File: src/rtl/lsg_pkg.sv
// -----------------------------------------------------------------------------
// lsg_pkg
// Shared types and constants for the lane strobe generator.
//   seq_state_e    : logical-layer reset sequencer states
//   INC_*          : NCO increments for an 80 GHz local_clk at ACC_W = 32.
//                    Strobe rate = inc / 2^32 * 80 GHz.
// Used by: lsg_nco_ch, lane_strobe_gen
// -----------------------------------------------------------------------------
package lsg_pkg;

    typedef enum logic {
        HOLD     = 1'b0,
        RELEASED = 1'b1
    } seq_state_e;

    // Sideband at 800 MHz: 2^32 / 100, rounded to nearest.
    localparam logic [31:0] INC_SB        = 32'd42949673;

    // Lane rates: Gen2 10 GHz, Gen3 20 GHz, Gen4 40 GHz.
    localparam logic [31:0] INC_GEN2_LANE = 32'h2000_0000;
    localparam logic [31:0] INC_GEN3_LANE = 32'h4000_0000;
    localparam logic [31:0] INC_GEN4_LANE = 32'h8000_0000;

    // FSM rates run at lane rate / 8.
    localparam logic [31:0] INC_GEN2_FSM  = 32'h0400_0000;
    localparam logic [31:0] INC_GEN3_FSM  = 32'h0800_0000;

endpackage

File: src/rtl/lsg_nco_ch.sv
// -----------------------------------------------------------------------------
// lsg_nco_ch
// One fractional-rate strobe channel (phase accumulator / NCO).
// Optional macro: LSG_STROBE_CNT_EN adds a per-channel strobe counter.
//
// Ports
//   clk     in   : local clock
//   rst     in   : synchronous active-high reset
//   en      in   : accumulate enable; when low, phase and toggle hold
//   inc_in  in   : increment presented for loading
//   load    in   : load inc_in into the active increment (takes effect next edge)
//   sync    in   : with load, clears phase, strobe, toggle and counter
//   strobe  out  : registered one-cycle carry-out of the accumulator
//   tog     out  : inverts on each strobe (divided-clock view)
//   cnt     out  : strobe count, wraps (LSG_STROBE_CNT_EN only)
// -----------------------------------------------------------------------------
module lsg_nco_ch
    import lsg_pkg::*;
#(
    parameter int ACC_W = 32
`ifdef LSG_STROBE_CNT_EN
    ,
    parameter int CNT_W = 16
`endif
) (
    input  logic             clk,
    input  logic             rst,
    input  logic             en,
    input  logic [ACC_W-1:0] inc_in,
    input  logic             load,
    input  logic             sync,
    output logic             strobe,
    output logic             tog
`ifdef LSG_STROBE_CNT_EN
    ,
    output logic [CNT_W-1:0] cnt
`endif
);

    logic [ACC_W-1:0] acc;
    logic [ACC_W-1:0] inc;
    logic [ACC_W:0]   sum;
    logic             clear;

    // One extra bit holds the carry that becomes the strobe.
    assign sum   = {1'b0, acc} + {1'b0, inc};
    assign clear = load & sync;

    always_ff @(posedge clk) begin
        if (rst) begin
            acc    <= '0;
            inc    <= '0;
            strobe <= 1'b0;
            tog    <= 1'b0;
        end else begin
            // The add on a load edge still uses the old increment.
            if (load) begin
                inc <= inc_in;
            end

            if (clear) begin
                // Phase restart swallows any overflow on this edge.
                acc    <= '0;
                strobe <= 1'b0;
                tog    <= 1'b0;
            end else if (en) begin
                acc    <= sum[ACC_W-1:0];
                strobe <= sum[ACC_W];
                if (sum[ACC_W]) begin
                    tog <= ~tog;
                end
            end else begin
                strobe <= 1'b0;
            end
        end
    end

`ifdef LSG_STROBE_CNT_EN
    // Counts cycles in which the registered strobe is high.
    always_ff @(posedge clk) begin
        if (rst) begin
            cnt <= '0;
        end else if (clear) begin
            cnt <= '0;
        end else if (strobe) begin
            cnt <= cnt + CNT_W'(1);
        end
    end
`endif

endmodule

File: src/rtl/lane_strobe_gen.sv
// -----------------------------------------------------------------------------
// lane_strobe_gen
// NUM_CH programmable rate strobes derived from local_clk by phase
// accumulators, plus the logical-layer reset release sequencer timed in
// strobes of channel REF_CH. Everything stays in the local_clk domain; the
// strobes are clock enables, not clocks.
// Optional macro: LSG_STROBE_CNT_EN adds CNT_W and the strobe_cnt_o port.
//
// Ports
//   local_clk       in   : single clock
//   rst             in   : synchronous active-high reset
//   ch_en_i         in   : per-channel enable
//   ch_inc_i        in   : per-channel increment, channel k at [k*ACC_W +: ACC_W]
//   ch_load_i       in   : per-channel increment load pulse
//   ch_sync_i       in   : with load, clears the channel phase
//   soft_rst_req_i  in   : restarts the reset hold
//   strobe_o        out  : one-cycle rate strobes
//   tog_o           out  : toggles on each strobe
//   lrst_n_o        out  : active-low logical-layer reset
//   seq_busy_o      out  : high while the sequencer holds reset
//   strobe_cnt_o    out  : per-channel strobe counts (LSG_STROBE_CNT_EN only)
//
// Sequencer states
//   state    | meaning
//   ---------+------------------------------------------------------------
//   HOLD     | lrst_n_o low; counting REF_CH strobes up to RST_HOLD
//   RELEASED | lrst_n_o high; waiting for soft_rst_req_i
// -----------------------------------------------------------------------------
module lane_strobe_gen
    import lsg_pkg::*;
#(
    parameter int NUM_CH   = 4,
    parameter int ACC_W    = 32,
    parameter int REF_CH   = 0,
    parameter int RST_HOLD = 3
`ifdef LSG_STROBE_CNT_EN
    ,
    parameter int CNT_W    = 16
`endif
) (
    input  logic                    local_clk,
    input  logic                    rst,
    input  logic [NUM_CH-1:0]       ch_en_i,
    input  logic [NUM_CH*ACC_W-1:0] ch_inc_i,
    input  logic [NUM_CH-1:0]       ch_load_i,
    input  logic [NUM_CH-1:0]       ch_sync_i,
    input  logic                    soft_rst_req_i,
    output logic [NUM_CH-1:0]       strobe_o,
    output logic [NUM_CH-1:0]       tog_o,
    output logic                    lrst_n_o,
    output logic                    seq_busy_o
`ifdef LSG_STROBE_CNT_EN
    ,
    output logic [NUM_CH*CNT_W-1:0] strobe_cnt_o
`endif
);

    // Hold count only needs to reach RST_HOLD-1; the last strobe releases.
    localparam int              HC_W      = (RST_HOLD > 1) ? $clog2(RST_HOLD) : 1;
    localparam logic [HC_W-1:0] HOLD_LAST = HC_W'(RST_HOLD - 1);

    // -------------------------------------------------------------------------
    // Strobe channels
    // -------------------------------------------------------------------------
    for (genvar k = 0; k < NUM_CH; k++) begin : g_ch
        lsg_nco_ch #(
            .ACC_W (ACC_W)
`ifdef LSG_STROBE_CNT_EN
            ,
            .CNT_W (CNT_W)
`endif
        ) u_ch (
            .clk    (local_clk),
            .rst    (rst),
            .en     (ch_en_i[k]),
            .inc_in (ch_inc_i[k*ACC_W +: ACC_W]),
            .load   (ch_load_i[k]),
            .sync   (ch_sync_i[k]),
            .strobe (strobe_o[k]),
            .tog    (tog_o[k])
`ifdef LSG_STROBE_CNT_EN
            ,
            .cnt    (strobe_cnt_o[k*CNT_W +: CNT_W])
`endif
        );
    end

    // -------------------------------------------------------------------------
    // Reset sequencer
    // -------------------------------------------------------------------------
    seq_state_e      state;
    seq_state_e      state_nxt;
    logic [HC_W-1:0] hold_cnt;
    logic [HC_W-1:0] hold_cnt_nxt;
    logic            ref_strobe;

    assign ref_strobe = strobe_o[REF_CH];

    always_ff @(posedge local_clk) begin
        if (rst) begin
            state    <= HOLD;
            hold_cnt <= '0;
        end else begin
            state    <= state_nxt;
            hold_cnt <= hold_cnt_nxt;
        end
    end

    always_comb begin
        state_nxt    = state;
        hold_cnt_nxt = hold_cnt;
        lrst_n_o     = 1'b0;
        seq_busy_o   = 1'b1;

        case (state)
            HOLD: begin
                // A restart request beats a strobe on the same edge.
                if (soft_rst_req_i) begin
                    hold_cnt_nxt = '0;
                end else if (ref_strobe) begin
                    if (hold_cnt == HOLD_LAST) begin
                        state_nxt    = RELEASED;
                        hold_cnt_nxt = '0;
                    end else begin
                        hold_cnt_nxt = hold_cnt + HC_W'(1);
                    end
                end
            end
            RELEASED: begin
                lrst_n_o   = 1'b1;
                seq_busy_o = 1'b0;
                if (soft_rst_req_i) begin
                    state_nxt    = HOLD;
                    hold_cnt_nxt = '0;
                end
            end
            default: begin
                state_nxt    = HOLD;
                hold_cnt_nxt = '0;
            end
        endcase
    end

endmodule

File: config.mk
export PLATFORM = asap7
export DESIGN_NAME = lane_strobe_gen
export DESIGN_NICKNAME = d
export VERILOG_FILES = /design/src/rtl/lsg_pkg.sv /design/src/rtl/lsg_nco_ch.sv /design/src/rtl/lane_strobe_gen.sv
export SDC_FILE = /design/constraint.sdc
export NUM_CORES = 1
export LEC_CHECK = 0
export BUFFER_PORTS_ARGS = -buffer_cell BUFx2_ASAP7_75t_R
export CAP_MARGIN = 20
export CORE_MARGIN = 0.75
export CORE_UTILIZATION = 63
export CORNER = BC
export CTS_CLUSTER_SIZE = 24
export DETAILED_ROUTE_END_ITERATION = 8
export PLACE_DENSITY = 0.82
export RECOVER_POWER = 100
export SLEW_MARGIN = 20
export SYNTH_ARGS = -nofsm -noshare
export SYNTH_HDL_FRONTEND = slang
export SYNTH_SLANG_ARGS = --single-unit
File: constraint.sdc
# times in ps, capacitances in fF
create_clock -name local_clk -period 330 [get_ports local_clk]
set_input_delay 66 -clock local_clk [delete_from_list [all_inputs] [get_ports local_clk]]
set_output_delay 66 -clock local_clk [all_outputs]
set_load 3 [all_outputs]
==> results of run 1 <==
==> critical path, delay by kind of cell (launching register included) <==
kind                       cells  cell delay (ps)
xor gates and xnor gates       1               27
and+or+nand+nor                5              130
DFF                            1               49
AOI/OAI and AO/OA              2               43
adders and majority gates      1               24
==> final timing paths <==
check	startpoint	end	slack, ps	cells past startpoint
min reg2reg	state	state	48	1
min	soft_rst_req_i	state	15	3
max reg2reg	g_ch[1].u_ch.inc[0]	g_ch[1].u_ch.acc[14]	49	9
max	g_ch[1].u_ch.inc[0]	g_ch[1].u_ch.acc[14]	49	9
==> cells in the final DEF (no fill, tap or decap), drive strengths merged <==
master  instances
AND2          153
AND3          101
AND4          130
AND5           13
AO21          133
AO211           6
AO22            4
AO221          41
AO222           2
AO31           13
AO32            6
AOI21          59
AOI211         71
AOI22          10
AOI221         17
BUF           211
DFFHQN        267
FA              4
INV           159
MAJ            60
NAND2         279
NAND3          33
NOR2          224
NOR3           14
OA21          235
OA211          79
OA22           23
OA221           3
OA222           2
OA31            5
OAI21          86
OAI22          28
OR2            97
OR3            97
OR4            76
OR5            14
XNOR2          60
XOR2          139
==> layer usage <==
metal	track usage	vias up
M3	0.285	1768
M5	0.0154	2
M2	0.320	14800
M1	-	10500
M4	0.0213	163
M7	0	-
M6	0	0
==> cell families after synthesis <==
family                     after synthesis  synth area share
DFF                                    267             0.216
and+or+nand+nor                       1231             0.319
xor gates and xnor gates               199            0.0889
buffers and inverters                  400            0.0720
adders and majority gates               64            0.0241
AOI/OAI and AO/OA                      823             0.279
==> sequential cells by signal, indices dropped and copies added (netlist names) <==
signal / count
g_ch.u_ch.tog: 4
g_ch.u_ch.acc: 128
state: 1
hold_cnt: 2
g_ch.u_ch.strobe: 4
g_ch.u_ch.inc: 128
==> timing repair <==
action / CTS / global route
endpoints found under the hold margin: 1 / 0
hold buffers: 1 / 0
gates resized for setup: 0 / 0
==> report_power, final <==
part | total, mW | internal (mW) | leakage (nW) | switching (mW)
sequential | 1.43 | 1.30 | 43.5 | 0.137
combinational | 0.709 | 0.346 | 198 | 0.363
clock | 1.02 | 0.551 | 6.68 | 0.473
==> area by class of cell <==
| class | instances | area, um2 |
|---|---|---|
| Clock inverter | 5 | 0.496 |
| Sequential cell | 267 | 77.9 |
| Inverter | 154 | 6.74 |
| Timing Repair Buffer | 186 | 14.1 |
| Multi-Input combinational cell | 2317 | 256 |
| Fill cell | 2905 | 200 |
| Clock buffer | 25 | 6.42 |
| Tap cell | 176 | 5.13 |
==> out/qor.csv, run 1 <==
stage,metric,value,unit
yosys,yosysWarnings,1,
worst_setup_path,cp-start-kind,flop,
yosys,netlist_area,360,um2
floorplanning,dieArea,646,um2
routing,drt-total-wl,7.35,mm
routing,wl_m2,2.75,mm
clock_network,clock_latency,69,ps
floorplanning,rows,88,
global_route,grt_pass1_wl,11.7,mm
placement,numPlacedInstances,3099,
yosys,syn-mean-instance-area,0.121,um2
global_route,grt_overflow,0,
floorplanning,die_w,25.4,um
routing,vias_per_cell,8.70,
yosys,syn_nets,3131,
yosys,synth_top_cells_by_count,"NAND2x1 (279), DFFHQNx1 (267), OA21x2 (235)",
clock_network,cts_num_sinks,267,
floorplanning,die_h,25.4,um
placement,place_area,361,um2
routing,dr_wl_m3,3.68,mm
sta,finalCriticalPeriod,281,ps
clock_network,path_clk_slew,13,ps
worst_setup_path,worstSetupPathType,flop to flop,
worst_setup_path,cp_max_fo,5,
clock_network,cts.path.max_buffers,3,
yosys,synth_top_area_cell,DFFHQNx1,
clock_network,htreeDepth,1,
global_route,grtUsageTotal,0.133,
worst_setup_path,cpPeakStageDelay,52,ps
floorplanning,core_area,567,um2
yosys,async_reset_ff_frac,0,
worst_setup_path,cp-end-kind,flop,
placement,dp_slack,47.3,ps
worst_setup_path,crit_chain,"NOR2x1, FAx1, OAI21x1, AOI211x1, OR5x1, NAND3x1, XNOR2x2, AND4x1, OR2x2",
sta,skew,7.09,ps
final_layout,n_antenna_cell,0,
sta,worst_pin_slew,250,ps
yosys,yosysSeqAreaShare,0.216,
yosys,ys_types,45,
min_path,hold_path.class,input pin to flop,
job,cap_violations,0,
final_layout,synthToLayoutAreaGrowth,1.87,%
clock_network,cts_root_buf,BUFx8,
yosys,yosys.area.top_type_share,0.216,
pwr,power_density,8620,nW/um2
sta,setup_tns,0,ps
floorplanning,start_util,0.635,
sta,finalSetupViolations,0,
worst_setup_path,crit_path_top_delay_cell,OR5x1,
floorplanning,ios,153,
final_layout,fin_cells,3130,
placement,gp_congestion,0.626,
placement,dp_hpwl,5.58,mm
worst_setup_path,required,391,ps
pwr,total_power,3.17,mW
global_route,grt_max_degree,66,
sta,slew_headroom,0.218,
routing,postRouteAntennaNets,0,
routing,dr.pass1.iters,6,
sta,timing.hold.ws,15.4,ps
sta,max_freq,3.56,GHz
yosys,ys_top_cells_by_area,"DFFHQNx1 (22%), NAND2x1 (6.8%), OA21x2 (6.7%), XOR2x2 (6.1%), NOR2x1 (5.4%)",
final_layout,drive_gt1_frac,0.368,
sta,rsz0062_at_grt,no,
worst_setup_path,critical_path_arrival,342,ps
sta,maxSlewViolCount,0,
clock_network,cts_buffers,17,
sta,fin_crit_sh,0.852,
yosys,synth-seq-cells,267,
placement,portBuffers,152,
yosys,synth_most_common_cell,NAND2x1,
yosys,synth_ff_type,DFFHQNx1,
global_route,grt_pass1_vias,24900,
yosys,synthCells,2984,
routing,wl_m4,807,um
outcome,status,completed,
clock_network,post-cts-setup-buffers,0,
routing,vias,27200,
sta,final_hold_viol_count,0,
final_layout,finish.instance_area,367,um2
pwr,leakagePower,248,nW
sta,worst_slack,48.8,ps
pwr,ir_drop,4.48,mV
clock_network,cts_tree,built,
routing,avgRoutedWirePerCell,2.35,um
routing,dr.first_iter.drc_count,578,
final_layout,postLayoutCoreUtil,0.647,
final_layout,fin_nets,3090,
routing,drcViolationCount,0,
(Power assumes the default switching activity.)
==> run 2: changes to the inputs <==
RECOVER_POWER = default   (was 100)
SYNTH_HIERARCHICAL = 1   (was default)
SYNTH_MINIMUM_KEEP_SIZE = 0   (was default)
==> out/qor.csv, run 2 <==
stage,metric,value,unit,change
final_layout,layout_commonest_cell,DFFHQNx1,,
clock_network,cts_resized,0,,unchanged
worst_setup_path,cpPeakStageDelay,50,ps,-2 ps
job,cap_violations,0,,unchanged
pwr,leakagePower,244,nW,-1.7%
pwr,power_density,8770,nW/um2,+1.7%
final_layout,synthToLayoutAreaGrowth,1.73,%,
pwr,swShare,0.291,,-0.0160
routing,drcViolationCount,0,,unchanged
routing,postRouteAntennaNets,0,,unchanged
worst_setup_path,crit_buf_inv,0,,unchanged
yosys,synth-seq-cells,267,,unchanged
sta,finalSetupViolations,0,,unchanged
clock_network,clock_latency,67,ps,-2 ps
global_route,grt_pass1_vias,23000,,-7.5%
yosys,synthCells,2824,,-5.4%
clock_network,cts_num_sinks,267,,unchanged
sta,setup_tns,0,ps,unchanged
pwr,internal-power,2.21,mW,+0.58%
placement,numPlacedInstances,2957,,-4.6%
yosys,synth_top_area_cell,DFFHQNx1,,
yosys,synth_top_cells_by_count,"DFFHQNx1 (267), NAND2x1 (264), AND2x2 (228)",,
sta,fin_crit_sh,0.894,,+0.0420
routing,avgRoutedWirePerCell,2.26,um,-3.9%
worst_setup_path,required,385,ps,-6 ps
floorplanning,rows,86,,-2.3%
pwr,seqPwrFrac,0.456,,+0.003
final_layout,n_antenna_cell,0,,unchanged
worst_setup_path,ff2ff_setup_slack,35,ps,-14 ps
yosys,synth_most_common_cell,DFFHQNx1,,
clock_network,post-cts-setup-buffers,0,,unchanged
clock_network,path_clk_slew,17,ps,+4 ps
clock_network,ctsHoldBuffers,0,,-1
routing,vias_per_cell,8.45,,-2.8%
yosys,synth_ff_type,DFFHQNx1,,
sta,rsz0062_at_grt,no,,
outcome,status,completed,,
placement,dp_hpwl,5.16,mm,-7.6%
routing,wl_m2,2.51,mm,-8.5%
worst_setup_path,critical_path_arrival,350,ps,+8 ps
sta,finalCriticalPeriod,295,ps,+13.9 ps
sta,slew_headroom,0.426,,+0.208
pwr,combinationalPowerShare,0.212,,-0.012
clock_network,cts_root_buf,BUFx8,,
worst_setup_path,cp-start-kind,flop,,
routing,dr.pass1.iters,4,,-2
worst_setup_path,crit_path_top_delay_cell,DFFHQNx1,,
yosys,syn_nets,2971,,-5.1%
sta,final_hold_viol_count,0,,unchanged
clock_network,cts_tree,built,,
final_layout,drive_gt1_frac,0.428,,+0.0599
min_path,whs_endpoint,g_ch[0].u_ch/inc[4],,
routing,vias,25200,,-7.3%
final_layout,postLayoutCoreUtil,0.651,,+0.00341
routing,wl_m4,629,um,-22%
pwr,power_switching,0.906,mW,-6.8%
min_path,hold_depth,4,,+1
pwr,ir_drop,5.00,mV,+12%
worst_setup_path,cp-end-kind,flop,,
floorplanning,start_util,0.640,,+0.00428
final_layout,fillers,2778,,-4.4%
global_route,grt_overflow,0,,unchanged
clock_network,cts.path.max_buffers,3,,unchanged
routing,drt-total-wl,6.74,mm,-8.3%
final_layout,fin_cells,2986,,-4.6%
worst_setup_path,r2r_cells,10,,+1
sta,max_freq,3.39,GHz,-4.7%
yosys,ys_types,46,,+2.2%
placement,portBuffers,152,,unchanged
global_route,grtUsageTotal,0.128,,-0.00561
worst_setup_path,crit_chain,"NOR2x1, FAx1, OAI21x1, AOI211x1, OR4x1, AO21x2, OA211x2, AND5x1, OR5x1, OAI21x1",,
worst_setup_path,r2r-start,g_ch[0].u_ch/inc[0],,
global_route,grt_pass1_wl,10.8,mm,-7.6%
global_route,grt_max_degree,65,,-1.5%
floorplanning,die_h,25.0,um,-1.5%
yosys,yosysSeqAreaShare,0.223,,+0.00708
sta,maxSlewViolCount,0,,unchanged
min_path,hold_path.class,input pin to flop,,
sta,worst_pin_slew,184,ps,-66.4 ps
floorplanning,ios,153,,unchanged
yosys,syn-mean-instance-area,0.124,um2,+2.3%
routing,dr.first_iter.drc_count,596,,+3.1%
final_layout,final_cell_mix,"DFFHQNx1 (267), NAND2x1 (264), AND2x2 (228)",,
yosys,ys_top_cells_by_area,"DFFHQNx1 (22%), NAND2x1 (6.6%), XOR2x2 (6.4%), OA21x2 (6.1%), AND2x2 (5.7%)",,
yosys,yosys.area.top_type_share,0.223,,+0.00708
floorplanning,core_area,545,um2,-3.8%
yosys,async_reset_ff_frac,0,,unchanged
min_path,hp-start,ch_inc_i[4],,
floorplanning,die_w,25.0,um,-1.5%
final_layout,fin_nets,2951,,-4.5%
worst_setup_path,r2r_end,g_ch[0].u_ch/acc[30],,
pwr,total_power,3.11,mW,-1.7%
placement,gp_congestion,0.599,,-4.4%
sta,timing.hold.ws,19.6,ps,+4.16 ps
routing,dr_wl_m3,3.47,mm,-5.7%
yosys,yosysWarnings,36,,+35
floorplanning,dieArea,627,um2,-3.0%
clock_network,htreeDepth,1,,unchanged
worst_setup_path,crit_family,simple AND/OR/NAND/NOR gates,,
worst_setup_path,cpMostUsedCell,OAI21x1,,
final_layout,reg_top3,"g_ch.u_ch/acc (128), g_ch.u_ch/inc (128)",,
yosys,netlist_area,349,um2,-3.2%
pwr,pwr-share-clk,0.331,,+0.008
clock_network,cts_buffers,17,,unchanged
worst_setup_path,cp_max_fo,5,,unchanged
sta,skew,6.74,ps,-0.358 ps
worst_setup_path,worstSetupPathType,flop to flop,,
## run 2: power groups by stage
stage                     combinational, mW  sequential, mW  clock (mW)
after global placement                0.647            1.45           0
after detailed placement              0.655            1.46           0
after CTS                             0.658            1.42        1.04
final                                 0.660            1.42        1.03
after global routing                  0.686            1.43        1.08
after floorplan                       0.677            1.38           0
## run 2: stage by stage
| stage | instance area, um2 | setup WS, ps |
|---|---|---|
| 6_report | 355 | 35.0 |
| 5_1_grt | 355 | 27.5 |
| 4_1_cts | 355 | 37.6 |
| 3_5_place_dp | 348 | 38.2 |
| 3_3_place_gp | 348 | 44.5 |
| 2_1_floorplan | 349 | 50.8 |
## run 2: cells by family (layout without fill, tap and decap cells)
family,count (synthesis),count (layout),synth area share
adder cells (fa/ha/maj),44,44,0.0174
AO/OA/AOI/OAI,773,773,0.271
buffers and inverters,340,330,0.0723
AND/OR/NAND/NOR,1180,1180,0.315
XOR/XNOR,220,220,0.102
flip-flops,267,267,0.223
## run 2: worst max path at each step
| stage | cells past startpoint | startpoint | slack [ps] | endpoint |
|---|---|---|---|---|
| 5_1_grt | 10 | g_ch[0].u_ch/inc[0] | 27 | g_ch[0].u_ch/acc[30] |
| 2_1_floorplan | 11 | g_ch[0].u_ch/inc[0] | 51 | g_ch[0].u_ch/acc[30] |
| 4_1_cts | 10 | g_ch[0].u_ch/inc[0] | 38 | g_ch[0].u_ch/acc[30] |
| 6_report | 10 | g_ch[0].u_ch/inc[0] | 35 | g_ch[0].u_ch/acc[30] |
| 3_5_place_dp | 10 | g_ch[3].u_ch/inc[0] | 38 | g_ch[3].u_ch/acc[30] |
| 3_3_place_gp | 10 | g_ch[3].u_ch/inc[0] | 44 | g_ch[3].u_ch/acc[30] |
## run 2: cell type report
cell class | count | area [um2] | area share
clock buffer | 27 | 6.85 | 0.0193
clock inverter | 2 | 0.146 | 0.000411
inverter | 115 | 5.04 | 0.0142
multi-input combinational | 2217 | 246 | 0.693
sequential | 267 | 77.9 | 0.219
tap | 172 | 5.02 | 0.0141
timing repair buffer | 186 | 14.2 | 0.0400
## run 2: worst reg2reg max path: cells and delay by family, from the launching register on
kind                     cells  stage delay [ps]
AND/OR/NAND/NOR              4              109
AO/OA/AOI/OAI                5               99
flip-flops                   1               50
adder cells (fa/ha/maj)      1               24
## run 2: per-layer routing
layer | vias up | global-route usage | share of wire
M1 | 9809 | - | -
M4 | 151 | 0.0200 | 0.093
M6 | 0 | 0 | 0
M2 | 13900 | 0.301 | 0.37
M5 | 0 | 0.0157 | 0.019
M7 | - | 0 | 0
M3 | 1399 | 0.277 | 0.52
==> run 3: changes to the inputs <==
CORE_UTILIZATION = 45   (was 63)
PLACE_DENSITY = 0.62   (was 0.82)
==> out/qor.csv, run 3 (synthesis results as in run 2) <==
stage,metric,value,unit,change
routing,vias,24800,,-1.6%
final_layout,fin_cells,3075,,+3.0%
final_layout,postLayoutCoreUtil,0.468,,-0.183
floorplanning,core_area,766,um2,+40%
pwr,leakagePower,245,nW,+0.43%
global_route,grt_pass1_wl,11.3,mm,+4.7%
clock_network,path_clk_slew,20,ps,+3 ps
final_layout,final_cell_mix,"DFFHQNx1 (267), NAND2x1 (264), AND2x2 (228)",,
min_path,hold_depth,4,,unchanged
sta,fin_crit_sh,0.889,,-0.00479
pwr,total_power,3.17,mW,+2.0%
final_layout,regArea,77.9,um2,unchanged
placement,numPlacedInstances,3044,,+2.9%
sta,finalCriticalPeriod,293,ps,-1.58 ps
clock_network,cts.path.max_buffers,3,,unchanged
routing,drt-total-wl,7.20,mm,+6.9%
routing,drcViolationCount,0,,unchanged
final_layout,layout_commonest_cell,DFFHQNx1,,
global_route,grtUsageTotal,0.0980,,-0.0299
clock_network,cts_num_sinks,267,,unchanged
pwr,seqPwrFrac,0.447,,-0.009
final_layout,fillers,3913,,+41%
sta,max_freq,3.41,GHz,+0.54%
routing,vias_per_cell,8.07,,-4.5%
clock_network,cts_tree,built,,
floorplanning,dieArea,861,um2,+37%
routing,avgRoutedWirePerCell,2.34,um,+3.8%
worst_setup_path,critical_path_arrival,350,ps,about the same
floorplanning,die_w,29.3,um,+17%
global_route,grt_pass1_vias,23000,,+0.087%
outcome,status,completed,,
sta,worst_pin_slew,204,ps,+19.8 ps
sta,slew_headroom,0.364,,-0.0620
pwr,pwr-share-clk,0.344,,+0.013
pwr,combinationalPowerShare,0.209,,-0.003
min_path,hold_path.class,input pin to flop,,
floorplanning,start_util,0.455,,-0.184
placement,dp_slack,37.6,ps,-0.646 ps
final_layout,synthToLayoutAreaGrowth,2.70,%,
clock_network,ctsHoldBuffers,0,,unchanged
clock_network,cts_buffers,18,,+1
placement,dp_hpwl,5.49,mm,+6.4%
floorplanning,ios,153,,unchanged
worst_setup_path,worstSetupPathType,flop to flop,,
worst_setup_path,cp-end-kind,flop,,
clock_network,cts_resized,0,,unchanged
worst_setup_path,required,387,ps,+2 ps
worst_setup_path,r2r_cells,10,,unchanged
pwr,power_switching,0.921,mW,+1.6%
final_layout,drive_gt1_frac,0.429,,+0.00102
pwr,internal-power,2.25,mW,+2.2%
clock_network,post-cts-setup-buffers,0,,unchanged
placement,portBuffers,152,,unchanged
sta,finalSetupViolations,0,,unchanged
final_layout,n_antenna_cell,0,,unchanged
worst_setup_path,cp_max_fo,5,,unchanged
routing,dr.first_iter.drc_count,513,,-14%
routing,dr.pass1.iters,4,,unchanged
final_layout,reg_top3,"g_ch.u_ch/acc (128), g_ch.u_ch/inc (128)",,
sta,final_hold_viol_count,0,,unchanged
floorplanning,die_h,29.3,um,+17%
global_route,grt_max_degree,65,,unchanged
global_route,grt_overflow,0,,unchanged
sta,rsz0062_at_grt,no,,
pwr,ir_drop,4.57,mV,-8.7%
sta,maxSlewViolCount,0,,unchanged
job,cap_violations,0,,unchanged
pwr,power_density,8860,nW/um2,+1.0%
final_layout,fin_nets,2955,,+0.14%
floorplanning,rows,102,,+19%
sta,worst_slack,36.6,ps,+1.58 ps
sta,setup_tns,0,ps,unchanged
routing,postRouteAntennaNets,0,,unchanged
final_layout,finish.instance_area,358,um2,+0.96%
clock_network,cts_root_buf,BUFx8,,
clock_network,htreeDepth,1,,unchanged
sta,timing.hold.ws,15.0,ps,-4.61 ps
placement,place_area,351,um2,+0.85%
worst_setup_path,cp-start-kind,flop,,
final_layout,multi_input_area,246,um2,unchanged
placement,gp_congestion,0.597,,-0.38%
sta,skew,7.89,ps,+1.16 ps
clock_network,clock_latency,72,ps,+5 ps
pwr,swShare,0.290,,-0.00110
## run 3: area by class of cell
type | count | share of cell area
Inverter | 115 | 0.0141
Clock buffer | 31 | 0.0208
Tap cell | 256 | 0.0208
Sequential cell | 267 | 0.217
Timing Repair Buffer | 189 | 0.0410
Multi-Input combinational cell | 2217 | 0.686
## run 3: final timing paths
| kind | from | endpoint | slack [ps] |
|---|---|---|---|
| min | ch_inc_i[71] | g_ch[2].u_ch/inc[7] | 15 |
| max | g_ch[2].u_ch/inc[0] | g_ch[2].u_ch/acc[30] | 37 |
| min reg2reg | g_ch[1].u_ch/acc[0] | g_ch[1].u_ch/acc[0] | 52 |
| max reg2reg | g_ch[2].u_ch/inc[0] | g_ch[2].u_ch/acc[30] | 37 |
## run 3: power by group through the flow
stage / Combinational (mW) / Clock [mW] / Sequential (mW)
after floorplan: 0.677 / 0 / 1.38
after global placement: 0.656 / 0 / 1.45
after detailed placement: 0.662 / 0 / 1.46
after CTS: 0.664 / 1.11 / 1.42
after global routing: 0.693 / 1.15 / 1.43
final: 0.664 / 1.09 / 1.42
## run 3: layer usage
metal,vias to the layer above,track usage,routed length [um]
M2,13800,0.230,2920
M1,9817,-,-
M5,0,0.0214,232
M4,158,0.0143,468
M3,1022,0.207,3580
M7,-,0,0
M6,0,0,0
## run 3: critical path, cell delays in order, from the launching register on
cell and delay, ps:
DFFHQNx1 49, NOR2x1 16, FAx1 24, OAI21x1 16, AOI211x1 22, OR4x1 32
AO21x2 22, OA211x2 31, AND5x1 25, OR5x1 36, OAI21x1 7
